Note: the PDK is modified. The flow below ran on ASAP7 with modified .lib files, in which the cells' delays, pin capacitances and power were randomly rescaled. The results are therefore not those of the original ASAP7. The other PDK files (.lef, .gds, wire RC) are unchanged.

[src/rtl/boot_release_sequencer.sv]
// boot_release_sequencer
// Restarts the EEPROM-to-RAM bootstrap copier, waits for it to finish,
// lets the copier's bus drivers settle, then hands the bus to the 65C02
// and releases its reset after a minimum-width reset pulse. A copy that
// never completes parks the block in ERROR with the boot_error LED lit.
// A rising edge on the debounced reboot button re-runs the whole sequence
// from any state.
//
// All outputs come straight from flops. The output flops are loaded from
// the decode of the next state, so they always match the state register
// and no input ever reaches an output combinationally.

module boot_release_sequencer #(
    parameter int unsigned COPY_RESET_CYCLES = 4,
    parameter int unsigned SETTLE_CYCLES     = 16,
    parameter int unsigned CPU_RESET_CYCLES  = 8,
    parameter int unsigned TIMEOUT_CYCLES    = 40000,
    parameter int unsigned CNT_W             = 16
) (
    input  logic       clock,
    input  logic       reset,
    input  logic       copy_done,
    input  logic       soft_reset_req,
    output logic       copy_reset_n,
    output logic       cpu_be,
    output logic       cpu_rdy,
    output logic       cpu_reset_n,
    output logic       boot_error,
    output logic [2:0] state_o
);

    // Sequencer states; the encoding is visible on state_o for debug.
    typedef enum logic [2:0] {
        RESTART_COPY = 3'd0,
        WAIT_COPY    = 3'd1,
        SETTLE       = 3'd2,
        CPU_RESET    = 3'd3,
        RUN          = 3'd4,
        ERROR        = 3'd5
    } state_t;

    // Counter reload values: a timed state lasting N cycles loads N-1 and
    // leaves on the edge where the counter has reached zero.
    localparam logic [CNT_W-1:0] COPY_LOAD    = CNT_W'(COPY_RESET_CYCLES - 1);
    localparam logic [CNT_W-1:0] SETTLE_LOAD  = CNT_W'(SETTLE_CYCLES - 1);
    localparam logic [CNT_W-1:0] CPURST_LOAD  = CNT_W'(CPU_RESET_CYCLES - 1);
    localparam logic [CNT_W-1:0] TIMEOUT_LOAD = CNT_W'(TIMEOUT_CYCLES - 1);
    localparam logic [CNT_W-1:0] CNT_ZERO     = {CNT_W{1'b0}};
    localparam logic [CNT_W-1:0] CNT_ONE      = {{(CNT_W-1){1'b0}}, 1'b1};

    // Output vector layout: {copy_reset_n, cpu_be, cpu_rdy, cpu_reset_n, boot_error}
    localparam logic [4:0] OUT_RESTART = 5'b00000;
    localparam logic [4:0] OUT_WAIT    = 5'b10000;
    localparam logic [4:0] OUT_SETTLE  = 5'b10000;
    localparam logic [4:0] OUT_CPURST  = 5'b11100;
    localparam logic [4:0] OUT_RUN     = 5'b11110;
    localparam logic [4:0] OUT_ERROR   = 5'b10001;

    state_t           state;
    state_t           state_next;
    logic [CNT_W-1:0] cnt;
    logic [CNT_W-1:0] cnt_next;
    logic             soft_prev;
    logic             soft_rise;
    logic             cnt_zero;
    logic             done_blanked;

    // Map a state onto the five control pins. Unused codes fall back to
    // the safe RESTART_COPY pattern: CPU held off the bus and in reset.
    function automatic logic [4:0] decode_outputs(input state_t s);
        logic [4:0] v;
        case (s)
            RESTART_COPY: v = OUT_RESTART;
            WAIT_COPY:    v = OUT_WAIT;
            SETTLE:       v = OUT_SETTLE;
            CPU_RESET:    v = OUT_CPURST;
            RUN:          v = OUT_RUN;
            ERROR:        v = OUT_ERROR;
            default:      v = OUT_RESTART;
        endcase
        return v;
    endfunction

    // Button edge and counter qualifiers used by the transition logic.
    always_comb begin
        soft_rise    = soft_reset_req & ~soft_prev;
        cnt_zero     = (cnt == CNT_ZERO);
        // On the first WAIT_COPY cycle copy_done may still be the DONE
        // level left over from the previous boot, so it is not trusted.
        done_blanked = (cnt == TIMEOUT_LOAD);
    end

    // Next-state and counter logic; a button edge overrides everything.
    always_comb begin
        state_next = state;
        cnt_next   = cnt;
        if (soft_rise) begin
            state_next = RESTART_COPY;
            cnt_next   = COPY_LOAD;
        end else begin
            case (state)
                RESTART_COPY: begin
                    if (cnt_zero) begin
                        state_next = WAIT_COPY;
                        cnt_next   = TIMEOUT_LOAD;
                    end else begin
                        cnt_next = cnt - CNT_ONE;
                    end
                end
                WAIT_COPY: begin
                    // A completion seen on the very last timeout cycle
                    // still counts as a good copy.
                    if (copy_done && !done_blanked) begin
                        state_next = SETTLE;
                        cnt_next   = SETTLE_LOAD;
                    end else if (cnt_zero) begin
                        state_next = ERROR;
                        cnt_next   = CNT_ZERO;
                    end else begin
                        cnt_next = cnt - CNT_ONE;
                    end
                end
                SETTLE: begin
                    // copy_done is deliberately not looked at here.
                    if (cnt_zero) begin
                        state_next = CPU_RESET;
                        cnt_next   = CPURST_LOAD;
                    end else begin
                        cnt_next = cnt - CNT_ONE;
                    end
                end
                CPU_RESET: begin
                    if (cnt_zero) begin
                        state_next = RUN;
                        cnt_next   = CNT_ZERO;
                    end else begin
                        cnt_next = cnt - CNT_ONE;
                    end
                end
                RUN: begin
                    state_next = RUN;
                    cnt_next   = cnt;
                end
                ERROR: begin
                    state_next = ERROR;
                    cnt_next   = cnt;
                end
                default: begin
                    // Codes 6 and 7 are not reachable; recover by rebooting.
                    state_next = RESTART_COPY;
                    cnt_next   = COPY_LOAD;
                end
            endcase
        end
    end

    // State, counter, button history and registered control outputs.
    always_ff @(posedge clock or posedge reset) begin
        if (reset) begin
            state        <= RESTART_COPY;
            cnt          <= COPY_LOAD;
            soft_prev    <= 1'b0;
            copy_reset_n <= OUT_RESTART[4];
            cpu_be       <= OUT_RESTART[3];
            cpu_rdy      <= OUT_RESTART[2];
            cpu_reset_n  <= OUT_RESTART[1];
            boot_error   <= OUT_RESTART[0];
        end else begin
            state     <= state_next;
            cnt       <= cnt_next;
            soft_prev <= soft_reset_req;
            {copy_reset_n, cpu_be, cpu_rdy, cpu_reset_n, boot_error} <= decode_outputs(state_next);
        end
    end

    assign state_o = state;

endmodule

[config.mk]
export PLATFORM = asap7
export DESIGN_NAME = boot_release_sequencer
export DESIGN_NICKNAME = d
export VERILOG_FILES = /design/src/rtl/boot_release_sequencer.sv
export SDC_FILE = /design/constraint.sdc
export NUM_CORES = 1
export LEC_CHECK = 0
export BUFFER_PORTS_ARGS = -buffer_cell BUFx4_ASAP7_75t_R
export CORE_UTILIZATION = 55
export CORNER = TC
export CTS_BUF_LIST = BUFx2_ASAP7_75t_R BUFx4_ASAP7_75t_R BUFx8_ASAP7_75t_R
export CTS_CLUSTER_SIZE = 14
export DETAILED_ROUTE_END_ITERATION = 10
export PLACE_DENSITY = 0.75
export SLEW_MARGIN = 20
export SYNTH_ARGS = -nofsm -noshare
export SYNTH_HDL_FRONTEND = slang
export SYNTH_SLANG_ARGS = --single-unit
export TC_NLDM_LIB_FILES = /design/modified/asap7sc7p5t_AO_RVT_TT_nldm_211120.lib /design/modified/asap7sc7p5t_INVBUF_RVT_TT_nldm_220122.lib /design/modified/asap7sc7p5t_OA_RVT_TT_nldm_211120.lib /design/modified/asap7sc7p5t_SIMPLE_RVT_TT_nldm_211120.lib /design/modified/asap7sc7p5t_SEQ_RVT_TT_nldm_220123.lib
[constraint.sdc]
# times in ps, capacitances in fF
create_clock -name clock -period 345 [get_ports clock]
set_clock_uncertainty 10 [all_clocks]
set_input_delay 69 -clock clock [delete_from_list [all_inputs] [get_ports clock]]
set_output_delay 69 -clock clock [all_outputs]
set_load 5 [all_outputs]
[asap7_excerpts/config.mk]
# Some lines of asap7/config.mk
# A value set with ?= is a default, which the design's own settings replace.
export DONT_USE_CELLS          = *x1p*_ASAP7* *xp*_ASAP7*
export DONT_USE_CELLS          += SDF* ICG*
export PLACE_DENSITY ?= 0.60
export MIN_ROUTING_LAYER       ?= M2
export MIN_CLK_ROUTING_LAYER   ?= M4
export MAX_ROUTING_LAYER       ?= M7
[asap7_excerpts/tech.lef]
# Some lines of asap7/lef/asap7_tech_1x_201209.lef
LAYER M1
  TYPE ROUTING ;
  DIRECTION VERTICAL ;
  PITCH 0.036 ;
  WIDTH 0.018 ;
END M1
LAYER M2
  TYPE ROUTING ;
  DIRECTION HORIZONTAL ;
  WIDTH 0.018 ;
  PITCH 0.045 0.036 ;
END M2
LAYER M3
  TYPE ROUTING ;
  DIRECTION VERTICAL ;
  PITCH 0.036 ;
  WIDTH 0.018 ;
END M3
LAYER M4
  TYPE ROUTING ;
  DIRECTION HORIZONTAL ;
  PITCH 0.048 ;
  WIDTH 0.024 ;
END M4
LAYER M5
  TYPE ROUTING ;
  DIRECTION VERTICAL ;
  PITCH 0.048 ;
  WIDTH 0.024 ;
END M5
LAYER M6
  TYPE ROUTING ;
  DIRECTION HORIZONTAL ;
  PITCH 0.064 ;
  WIDTH 0.032 ;
END M6
LAYER M7
  TYPE ROUTING ;
  DIRECTION VERTICAL ;
  PITCH 0.064 ;
  WIDTH 0.032 ;
  TYPE ROUTING ;
  DIRECTION VERTICAL ;
END M7
# Some lines of asap7/lef/asap7sc7p5t_28_R_1x_220121a.lef
SITE asap7sc7p5t
  CLASS CORE ;
  SIZE 0.054 BY 0.270 ;
END asap7sc7p5t
[asap7_excerpts/setRC.tcl]
# Some lines of asap7/setRC.tcl
# kohm/um and fF/um, for estimates until the routed wires are extracted.
set_layer_rc -layer M2 -resistance 4.62311E-02 -capacitance 1.84542E-01
set_layer_rc -layer M3 -resistance 3.63251E-02 -capacitance 1.53955E-01
set_layer_rc -layer M4 -resistance 2.03083E-02 -capacitance 1.89434E-01
set_layer_rc -layer M5 -resistance 1.93005E-02 -capacitance 1.71593E-01
set_layer_rc -layer M6 -resistance 1.18619E-02 -capacitance 1.76146E-01
set_layer_rc -layer M7 -resistance 1.25311E-02 -capacitance 1.47030E-01
set_wire_rc -signal -resistance 3.23151E-02 -capacitance 1.73323E-01
set_wire_rc -clock -resistance 5.13971E-02 -capacitance 1.44549E-01
[asap7_excerpts/modified/cells.lib]
/* Modified .lib (not the original ASAP7 values) */
/* Excerpt of the modified library that the flow read. Cells: for some kinds of gate, the type with
   the most instances after synthesis. Some cells of the worst setup path after synthesis are
   included. Delay tables are given for some arcs of that path, cut to the rows and columns near its
   slews and loads. Of an arc's conditions, only those that set its delay on the path are kept.
   Further tables are examples, with their first few index points only. Units and nominal
   conditions, the same in each file, are given once. Other cells, attributes and tables are
   omitted. */
/* /design/modified/asap7sc7p5t_AO_RVT_TT_nldm_211120.lib (modified) */
library (asap7sc7p5t_AO_RVT_TT_nldm_211120) {
  delay_model : table_lookup;
  capacitive_load_unit (1,ff);
  leakage_power_unit : "1pW";
  time_unit : "1ps";
  voltage_unit : "1V";
  nom_voltage : 0.7;
  lu_table_template (delay_template_7x7_x1) {
    variable_1 : input_net_transition;
    variable_2 : total_output_net_capacitance;
  }
  cell (AOI21x1_ASAP7_75t_R) {
    area : 0.11664;
    leakage_power () {
      value : 106.646;
    }
    pin (Y) {
      direction : output;
      function : "(!A1 * !B) + (!A2 * !B)";
    }
    pin (A1) {
      direction : input;
      capacitance : 1.34615;
    }
    pin (A2) {
      direction : input;
      capacitance : 1.16558;
    }
    pin (B) {
      direction : input;
      capacitance : 1.37259;
    }
  }
  cell (AOI22x1_ASAP7_75t_R) {
    area : 0.1458;
    pin (Y) {
      direction : output;
      function : "(!A1 * !B1) + (!A1 * !B2) + (!A2 * !B1) + (!A2 * !B2)";
      timing () {
        related_pin : "A2";
        timing_sense : negative_unate;
        timing_type : combinational;
        when : "(A1 * !B1 * B2)";
        cell_rise (delay_template_7x7_x1) {
          index_1 ("5, 10, 20, 40");
          index_2 ("0.72, 1.44");
          values ( \
            "7.40824, 9.31112", \
            "8.34867, 10.2716", \
            "10.3687, 12.284", \
            "13.3717, 15.9288" \
          );
        }
      }
    }
    pin (A1) {
      direction : input;
      capacitance : 1.29621;
    }
    pin (A2) {
      direction : input;
      capacitance : 1.45862;
    }
    pin (B1) {
      direction : input;
      capacitance : 1.18272;
    }
    pin (B2) {
      direction : input;
      capacitance : 1.35683;
    }
  }
}
/* /design/modified/asap7sc7p5t_INVBUF_RVT_TT_nldm_220122.lib (modified) */
library (asap7sc7p5t_INVBUF_RVT_TT_nldm_211120) {
  lu_table_template (delay_template_7x7_x1) {
    variable_1 : input_net_transition;
    variable_2 : total_output_net_capacitance;
  }
  cell (BUFx2_ASAP7_75t_R) {
    area : 0.0729;
    leakage_power () {
      value : 158.254;
    }
    pin (Y) {
      direction : output;
      function : "A";
    }
    pin (A) {
      direction : input;
      capacitance : 0.731962;
    }
  }
  cell (BUFx6f_ASAP7_75t_R) {
    area : 0.1458;
    pin (Y) {
      direction : output;
      function : "A";
      timing () {
        related_pin : "A";
        timing_sense : positive_unate;
        timing_type : combinational;
        cell_fall (delay_template_7x7_x1) {
          index_1 ("10, 20, 40");
          index_2 ("2.88, 5.76, 11.52");
          values ( \
            "12.2032, 13.756, 16.3555", \
            "14.6697, 16.2004, 18.8002", \
            "18.8189, 20.4256, 23.1157" \
          );
        }
      }
    }
    pin (A) {
      direction : input;
      capacitance : 1.64793;
    }
  }
  cell (INVx1_ASAP7_75t_R) {
    area : 0.04374;
    leakage_power () {
      value : 61.3906;
    }
    pin (Y) {
      direction : output;
      function : "!A";
      timing () {
        related_pin : "A";
        timing_sense : negative_unate;
        timing_type : combinational;
        cell_rise (delay_template_7x7_x1) {
          index_1 ("5, 10, 20");
          index_2 ("0.72, 1.44, 2.88");
          values ( \
            "5.31851, 7.57776, 11.9931", \
            "6.69851, 8.94424, 13.3309", \
            "8.92676, 11.7568, 16.2967" \
          );
        }
      }
    }
    pin (A) {
      direction : input;
      capacitance : 0.756312;
    }
  }
}
/* /design/modified/asap7sc7p5t_OA_RVT_TT_nldm_211120.lib (modified) */
library (asap7sc7p5t_OA_RVT_TT_nldm_211120) {
  lu_table_template (delay_template_7x7_x1) {
    variable_1 : input_net_transition;
    variable_2 : total_output_net_capacitance;
  }
  cell (OA211x2_ASAP7_75t_R) {
    area : 0.11664;
    pin (Y) {
      direction : output;
      function : "(A1 * B * C) + (A2 * B * C)";
      timing () {
        related_pin : "A2";
        timing_sense : positive_unate;
        timing_type : combinational;
        cell_fall (delay_template_7x7_x1) {
          index_1 ("10, 20, 40");
          index_2 ("1.44, 2.88");
          values ( \
            "29.5983, 33.161", \
            "32.2142, 35.7729", \
            "38.2086, 41.7233" \
          );
        }
      }
    }
    pin (A1) {
      direction : input;
      capacitance : 0.668686;
    }
    pin (A2) {
      direction : input;
      capacitance : 0.708164;
    }
    pin (B) {
      direction : input;
      capacitance : 0.539522;
    }
    pin (C) {
      direction : input;
      capacitance : 0.554102;
    }
  }
  cell (OAI21x1_ASAP7_75t_R) {
    area : 0.11664;
    leakage_power () {
      value : 138.684;
    }
    pin (Y) {
      direction : output;
      function : "(!A1 * !A2) + (!B)";
    }
    pin (A1) {
      direction : input;
      capacitance : 1.52399;
    }
    pin (A2) {
      direction : input;
      capacitance : 1.30492;
    }
    pin (B) {
      direction : input;
      capacitance : 1.71345;
    }
  }
}
/* /design/modified/asap7sc7p5t_SIMPLE_RVT_TT_nldm_211120.lib (modified) */
library (asap7sc7p5t_SIMPLE_RVT_TT_nldm_211120) {
  lu_table_template (delay_template_7x7_x1) {
    variable_1 : input_net_transition;
    variable_2 : total_output_net_capacitance;
  }
  power_lut_template (power_template_7x7_x1) {
    variable_1 : input_transition_time;
    variable_2 : total_output_net_capacitance;
  }
  cell (AND2x2_ASAP7_75t_R) {
    area : 0.08748;
    leakage_power () {
      value : 175.25;
    }
    pin (Y) {
      direction : output;
      function : "(A * B)";
      timing () {
        related_pin : "A";
        timing_sense : positive_unate;
        timing_type : combinational;
        cell_rise (delay_template_7x7_x1) {
          index_1 ("5, 10");
          index_2 ("1.44, 2.88");
          values ( \
            "18.8367, 22.3102", \
            "20.0109, 23.4739" \
          );
        }
      }
      internal_power () {
        related_pin : "B";
        rise_power (power_template_7x7_x1) {
          index_1 ("5, 10");
          index_2 ("1.44, 2.88, 5.76");
          values ( \
            "0.194358, 0.203157, 0.212167", \
            "0.190604, 0.199306, 0.208522" \
          );
        }
      }
    }
    pin (A) {
      direction : input;
      capacitance : 0.710489;
    }
    pin (B) {
      direction : input;
      capacitance : 0.773693;
    }
  }
  cell (NAND2x1_ASAP7_75t_R) {
    area : 0.08748;
    leakage_power () {
      value : 93.0602;
    }
    pin (Y) {
      direction : output;
      function : "(!A) + (!B)";
      timing () {
        related_pin : "A";
        timing_sense : negative_unate;
        timing_type : combinational;
        cell_rise (delay_template_7x7_x1) {
          index_1 ("5, 10, 20");
          index_2 ("0.72, 1.44");
          values ( \
            "6.33003, 8.13819", \
            "7.37642, 9.24394", \
            "9.60793, 11.4402" \
          );
        }
      }
      internal_power () {
        related_pin : "B";
        rise_power (power_template_7x7_x1) {
          index_1 ("5, 10");
          index_2 ("0.72, 1.44, 2.88");
          values ( \
            "0.333499, 0.346766, 0.357511", \
            "0.320379, 0.330773, 0.342796" \
          );
        }
      }
    }
    pin (A) {
      direction : input;
      capacitance : 1.41596;
    }
    pin (B) {
      direction : input;
      capacitance : 1.41617;
    }
  }
  cell (NOR2x1_ASAP7_75t_R) {
    area : 0.08748;
    leakage_power () {
      value : 83.7041;
    }
    pin (Y) {
      direction : output;
      function : "(!A * !B)";
      timing () {
        related_pin : "A";
        timing_sense : negative_unate;
        timing_type : combinational;
        cell_rise (delay_template_7x7_x1) {
          index_1 ("5, 10");
          index_2 ("0.72, 1.44");
          values ( \
            "5.69764, 7.42002", \
            "6.6207, 8.35668" \
          );
        }
      }
    }
    pin (A) {
      direction : input;
      capacitance : 1.30177;
    }
    pin (B) {
      direction : input;
      capacitance : 1.32233;
    }
  }
  cell (OR3x1_ASAP7_75t_R) {
    area : 0.08748;
    leakage_power () {
      value : 75.0777;
    }
    pin (Y) {
      direction : output;
      function : "(A) + (B) + (C)";
    }
    pin (A) {
      direction : input;
      capacitance : 0.822198;
    }
    pin (B) {
      direction : input;
      capacitance : 0.768756;
    }
    pin (C) {
      direction : input;
      capacitance : 0.769154;
    }
  }
  cell (OR4x1_ASAP7_75t_R) {
    area : 0.10206;
    pin (Y) {
      direction : output;
      function : "(A) + (B) + (C) + (D)";
      timing () {
        related_pin : "C";
        timing_sense : positive_unate;
        timing_type : combinational;
        cell_fall (delay_template_7x7_x1) {
          index_1 ("10, 20, 40, 80");
          index_2 ("0.72, 1.44, 2.88, 5.76");
          values ( \
            "33.6901, 37.3944, 43.4066, 53.4482", \
            "35.5298, 39.2479, 45.2438, 55.295", \
            "39.0408, 42.7471, 48.7332, 58.7643", \
            "44.5033, 48.3751, 54.5949, 64.8634" \
          );
        }
      }
    }
    pin (A) {
      direction : input;
      capacitance : 0.828683;
    }
    pin (B) {
      direction : input;
      capacitance : 0.767078;
    }
    pin (C) {
      direction : input;
      capacitance : 0.76141;
    }
    pin (D) {
      direction : input;
      capacitance : 0.788452;
    }
  }
  cell (TIEHIx1_ASAP7_75t_R) {
    area : 0.04374;
    leakage_power () {
      value : 0.596246;
    }
    pin (H) {
      direction : output;
      function : "1";
    }
  }
  cell (XNOR2x2_ASAP7_75t_R) {
    area : 0.16038;
    leakage_power () {
      value : 231.806;
    }
    pin (Y) {
      direction : output;
      function : "(A * B) + (!A * !B)";
      timing () {
        related_pin : "A";
        timing_sense : positive_unate;
        timing_type : combinational;
        when : "B";
        cell_rise (delay_template_7x7_x1) {
          index_1 ("5, 10");
          index_2 ("1.44, 2.88, 5.76");
          values ( \
            "24.1316, 28.2042, 35.1981", \
            "25.404, 29.476, 36.4713" \
          );
        }
      }
    }
    pin (A) {
      direction : input;
      capacitance : 1.05047;
    }
    pin (B) {
      direction : input;
      capacitance : 1.01558;
    }
  }
}
/* /design/modified/asap7sc7p5t_SEQ_RVT_TT_nldm_220123.lib (modified) */
library (asap7sc7p5t_SEQ_RVT_TT_nldm_220123) {
  lu_table_template (delay_template_7x7) {
    variable_1 : input_net_transition;
    variable_2 : total_output_net_capacitance;
  }
  power_lut_template (passive_power_template_7x1) {
    variable_1 : input_transition_time;
  }
  cell (DFFASRHQNx1_ASAP7_75t_R) {
    area : 0.37908;
    leakage_power () {
      value : 380.893;
    }
    pin (QN) {
      direction : output;
      function : "IQN";
      timing () {
        related_pin : "CLK";
        timing_sense : non_unate;
        timing_type : rising_edge;
        cell_fall (delay_template_7x7) {
          index_1 ("5, 10");
          index_2 ("2.88, 5.76");
          values ( \
            "75.282, 90.3227", \
            "77.2188, 92.2594" \
          );
        }
      }
    }
    pin (CLK) {
      direction : input;
      capacitance : 0.527705;
      internal_power () {
        when : "(!D * !RESETN * !SETN * !QN)";
        rise_power (passive_power_template_7x1) {
          index_1 ("5, 10, 20");
          values ( \
            "0.304396, 0.301083, 0.29552" \
          );
        }
      }
    }
    pin (D) {
      direction : input;
      capacitance : 0.640314;
    }
    pin (RESETN) {
      direction : input;
      capacitance : 0.843361;
    }
    pin (SETN) {
      direction : input;
      capacitance : 1.23057;
    }
    ff (IQN,IQNN) {
      clear : "!SETN";
      clocked_on : "CLK";
      next_state : "!D";
      preset : "!RESETN";
    }
  }
}
# results with the modified .lib
* Yosys cells after proc, flatten, opt, wreduce, memory -nomap -nowiden *
Cells that the tools add are included.

cells by class
  reductions and logical operators = 6
  equal/unequal tests = 12
  mux-type cells = 14
  add/subtract/negate cells = 1
  bitwise operators = 2

operators by type and width
  operator                                                                  count
  16-bit 2-to-1 mux                                                         5
  16-bit case mux with 5 select lines                                       1
  5-bit case mux with 4 select lines                                        1
  3-bit 2-to-1 mux                                                          6
  3-bit case mux with 6 select lines                                        1
  16-bit == test (second input constant)                                    1
  16-bit zero test                                                          1
  16-bit by 1-bit subtractor with 16-bit output (second input constant)     1
  3-bit by 2-bit == test with 1-bit output (second input constant)          4
  3-bit == test (second input constant)                                     4
  3-bit by 1-bit == test with 1-bit output (second input constant)          2
  2-bit OR reduction                                                        2
  3-bit zero test                                                           1
  2-bit by 1-bit inequality test with 1-bit output (second input constant)  1
  1-bit bitwise AND                                                         1
  1-bit logical AND                                                         1
  1-bit zero test                                                           1
  1-bit NOT                                                                 1

storage, ports and cells
  logic and storage cells = 43
  output and inout bits = 8
  bits of input ports = 4
  register bits after elaboration = 25

* Logic depth before layout (Yosys ltp) *
  depth after elaboration = 9
  mapped depth = 8
  mapped depth without buffers = 5

* Least setup slack after synthesis *
No wires, ideal clock.

  path type = register to register
  start point = register cnt[11]
  end point = register cnt[13]
  clock period less this slack = 323.7 ps
  arrival = 282.8 ps
  slack = 21.3 ps
  setup time = 30.8 ps
  required time = 304.2 ps
  path buffers = 2
  cell stages (with the launch flop) = 8
  cell sequence = DFFASRHQNx1 OR4x1 OR4x1 OA211x2 BUFx6f BUFx6f OR3x1 AOI22x1

on the way
  word-level cells in the longest chain between the ends = 6
  elaborated cells between the ends (all ways) = 11
  those cells by class = add/sub (1); eq/ne (1); mux (6); reduce/logical (3)

ends and longest elaborated chain
  element                                                                                                RTL line  source
  from (decl)                                                                                            61        logic [CNT_W-1:0] cnt;
  from (signal assigned)                                                                                 170       cnt <= cnt_next;
  parallel branches: the longest is 4 deep, another holds 16-bit by 1-bit subtractor with 16-bit output  n/a
  16-bit case mux with 5 select lines (*)                                                                101       case (state)
  16-bit 2-to-1 mux (*)                                                                                  97        if (soft_rise) begin

Mark *: on every way between the ends.
A chain may end at the register's enable or synchronous reset.

* Worst setup path in the final report *
  start point = register cnt[1]
  end point = register cnt[4]

Same word-level chain as after synthesis.

* Cells and area after synthesis, for the excerpt's cell types *
instances and area
  library cell      count  area of all instances (um2)
  DFFASRHQNx1       24     9.098
  NAND2x1           14     1.225
  INVx1             14     0.612
  AND2x2            12     1.050
  OR3x1             11     0.962
  OAI21x1           7      0.816
  AOI21x1           6      0.700
  NOR2x1            6      0.525
  BUFx2             6      0.437
  OA211x2           5      0.583
  OR4x1             5      0.510
  BUFx6f            4      0.583
  XNOR2x2           3      0.481
  AOI22x1           3      0.437
  TIEHIx1           1      0.044
  other types (16)  53     6.503
  all cells         174    24.567

* Cell delays on the worst setup path before layout *
No wires, ideal clock.

start of the path
  path type = register to register
  launch clock arrival = 0.0 ps

arcs
  library cell  timing arc  edge in and out  slew at the input (ps)  output load (fF)  arc delay (ps)
  DFFASRHQNx1   CLK->QN     rise->fall       0.0                     5.53              87.2
  OR4x1         C->Y        fall->fall       61.6                    0.76              42.2
  OR4x1         C->Y        fall->fall       13.8                    3.32              45.6
  OA211x2       A2->Y       fall->fall       29.6                    2.41              37.5
  BUFx6f        A->Y        fall->fall       17.0                    10.13             17.4
  BUFx6f        A->Y        fall->fall       11.2                    9.46              15.7
  OR3x1         A->Y        fall->fall       10.6                    1.46              27.9
  AOI22x1       A2->Y       fall->rise       15.6                    0.64              9.3

at the end point
  arrival = 282.8 ps
  required time = 304.2 ps
  slack = 21.3 ps

# results with the modified .lib
==> summary.txt <==
Drt
  • Via count: 1847
  • Post-Route WL: 481 um
  • Routed length on M2: 183 um
  • Post-route ant nets: 0
  • DR DRC count: 0
  • Drt pass-1 iters: 3
  • WL M3: 253 um
  • Post-DR wirelength/cell: 1.81 um
  • Top sig layer: M5
  • DRT iter0 DRCs: 67
  • DR WL M4: 39 um
  • Mean number of vias per cell: 6.94

Timing
  • Tcrit/Tclk final: ~94%
  • RSZ-0062 raised after global routing: no
  • Relative slew slack: 44.8%
  • Pin slew with the least headroom to its limit: 176 ps
  • Max Freq: 3090 MHz
  • Pins over their slew limit: 0
  • Setup tns final: 0 ps
  • Minimum clock period: approximately 320 ps
  • Final hold viol count: 0
  • Setup Viol. Count Final: 0

Status
  • Status: complete, no violations

Run
  • Max cap viols: 0

Synth
  • Syn Area/Cell: roughly 0.14 um2
  • Adder-Cell Fraction of Synth Area: 0%
  • Simple-gate area share of the yosys netlist: 29.4%
  • Post-synthesis sequential element count: 24
  • Synth Flop Type: DFFASRHQNx1
  • Commonest cells in the synthesized netlist: DFFASRHQNx1, INVx1, NAND2x1
  • Async set or reset register ratio after synthesis: 100%
  • Largest family of logic cells by synthesized area: simple AND/OR/NAND/NOR gates
  • Unique masters post-synth: 31
  • Post-Synthesis Cell Area: between 20 and 25 um2
  • Cell count after synthesis: 174
  • Most common cell in the netlist: DFFASRHQNx1
  • Complex-gate fraction of the synthesized area: 24.7%
  • Synth top area cells: DFFASRHQNx1, NAND2x1, OA31x2
  • Post-synthesis sequential area ratio: between 30% and 40%
  • Synth area leader: DFFASRHQNx1
  • Total number of yosys warnings: 1
  • Yosys top cell area share: a little under two fifths
  • XOR/XNOR Fraction of Synth Area: 1.96%

Hold path
  • Min-Delay Path Depth: 1
  • Hold Path End: soft_prev
  • Worst Hold Class: in -> reg
  • Hold path start: soft_reset_req

Global routing
  • First-pass GRT wire length: 808 um
  • Vias in the first global route: 1695
  • Congestion Overflow GR: 0
  • Total track usage: 8.21%
  • Pin count of the biggest net entering global routing: 25

Clock network
  • CTS tree: built
  • Maximum buffer depth of the clock tree: 2
  • Clock-pin slew on the worst setup and hold paths: 29 ps
  • Clock root buffer: BUFx2
  • Num CTS Buffers: 3
  • Hold Buf Count CTS: 0
  • # resized after CTS: 0
  • Sink Count: 24
  • H-tree depth: 1
  • Clock Latency Late Sink: 35 ps
  • Setup bufs post-CTS: 0

Floorplan
  • Initial Util: 57.1%
  • Core box area: around 43 um2
  • Die area: 75.4 um2
  • Top Ports: 12
  • Rows: 24
  • Die Y: 8.68 um
  • Width of the die: between 8 and 9 um

Cells and area
  • FF/Latch Area: slightly above 9 um2
  • Synth-to-Final Area Change: 17.2%
  • Fin area: 28.8 um2
  • Fraction of layout cells with a size suffix above 1: 32.1%
  • Layout fillers: between 200 and 250
  • Footprint of the multi-input gates: 13.8 um2
  • Ant. Diodes: 0
  • Nets: 224

Critical path
  • Reg-to-Reg End: cnt[4]
  • Crit path required time: roughly 350 ps
  • Reg2reg setup slack: 21 ps
  • RR Startpoint: cnt[1]
  • CP max FO: 7
  • Worst reg2reg path depth: 5
  • Crit path kind: reg -> reg
  • CP startpoint kind: register
  • CP arrival: roughly 330 ps
  • CP Capture Type: register

Placed design
  • IO Port Bufs: 11
  • Placed cell area: 28.6 um2
  • GPL Wtd Cong: 0.514
  • HPWL after DPL: roughly 370 um

Power
  • Total power: 0.514 mW
  • Pwr dens: 17800 nW/um2
  • Lkg Pwr: 24.5 nW
  • Peak VDD IR: 3.65 mV
## critical path: stages (launching register included)
cell,delay [ps]
DFFASRHQNx1,103
AND4x1,58
AND2x2,36
AND4x1,47
AND2x2,32
OR3x1,17
## metal layers
layer  track usage [%]  vias up
M7                   0        -
M6                   0        0
M5                1.47        0
M4                1.51       10
M3                17.5      103
M2                19.1     1043
M1                   -      691
## registers in the layout (all words and copies together), names as in the netlist
signal	count
boot_error	1
cpu_reset_n	1
cnt	16
soft_prev	1
cpu_be	1
state_o	3
copy_reset_n	1
## kinds of logic (layout without fill, tap and decap cells)
family	Yosys count	after routing
buffers and inverters	24	45
flip-flops	24	24
XOR/XNOR	3	3
AND/OR/NAND/NOR	77	77
other	1	24
AO/OA/AOI/OAI	45	45
## power breakdown
group	total (mW)	switching (mW)	leakage [nW]	internal, mW
sequential	0.147	0.0334	4.86	0.113
clock	0.0422	0.0262	0.237	0.0160
combinational	0.325	0.160	19.4	0.164
total	0.514	0.220	24.5	0.294
## per-stage QoR
step	util [%]	instances	worst slack (ps)	hold WS (ps)
after floorplan	-	197	21.3	47.4
after global placement	66.4	263	32.2	59.5
after detailed placement	66.4	263	29.8	61.0
after CTS	66.9	266	23.4	18.9
after global routing	66.9	266	14.7	15.7
final	66.9	266	21.5	18.7
## final cells by class
class	instances	area share, %
Multi-Input combinational cell	125	47.9
Sequential cell	24	31.6
Timing Repair Buffer	28	9.07
Tap cell	48	4.86
Tie cell	24	3.65
Inverter	14	2.13
Clock buffer	3	0.760
## cells in the final DEF (no fill, tap or decap), types with 2 or more instances in the layout
| master | n |
|---|---|
| AOI211x1 | 3 |
| OAI21x1 | 7 |
| AND5x1 | 2 |
| OA211x2 | 5 |
| BUFx3 | 17 |
| AND4x1 | 7 |
| OR3x1 | 11 |
| OR4x1 | 5 |
| AOI21x1 | 6 |
| AO21x1 | 4 |
| NOR2x1 | 6 |
| OA21x2 | 6 |
| OA31x2 | 5 |
| DFFASRHQNx1 | 24 |
| INVx1 | 14 |
| BUFx4 | 11 |
| AO221x1 | 3 |
| AND3x1 | 11 |
| TIEHIx1 | 24 |
| OAI22x1 | 2 |
| AOI22x1 | 3 |
| AND2x2 | 12 |
| NAND2x1 | 14 |
| BUFx2 | 3 |
| OR2x2 | 4 |
| XNOR2x2 | 3 |
## worst max-delay path by stage
| stage | endpoint | start | slack (ps) | cells after the start |
|---|---|---|---|---|
| after floorplan | cnt[13] | cnt[11] | 21 | 7 |
| after global placement | cnt[4] | cnt[1] | 32 | 5 |
| after detailed placement | cnt[4] | cnt[1] | 30 | 5 |
| after CTS | cnt[4] | cnt[1] | 23 | 5 |
| after global routing | cnt[4] | cnt[1] | 15 | 5 |
| final | cnt[4] | cnt[1] | 21 | 5 |
Note: power is estimated with default switching activity, not from simulation.
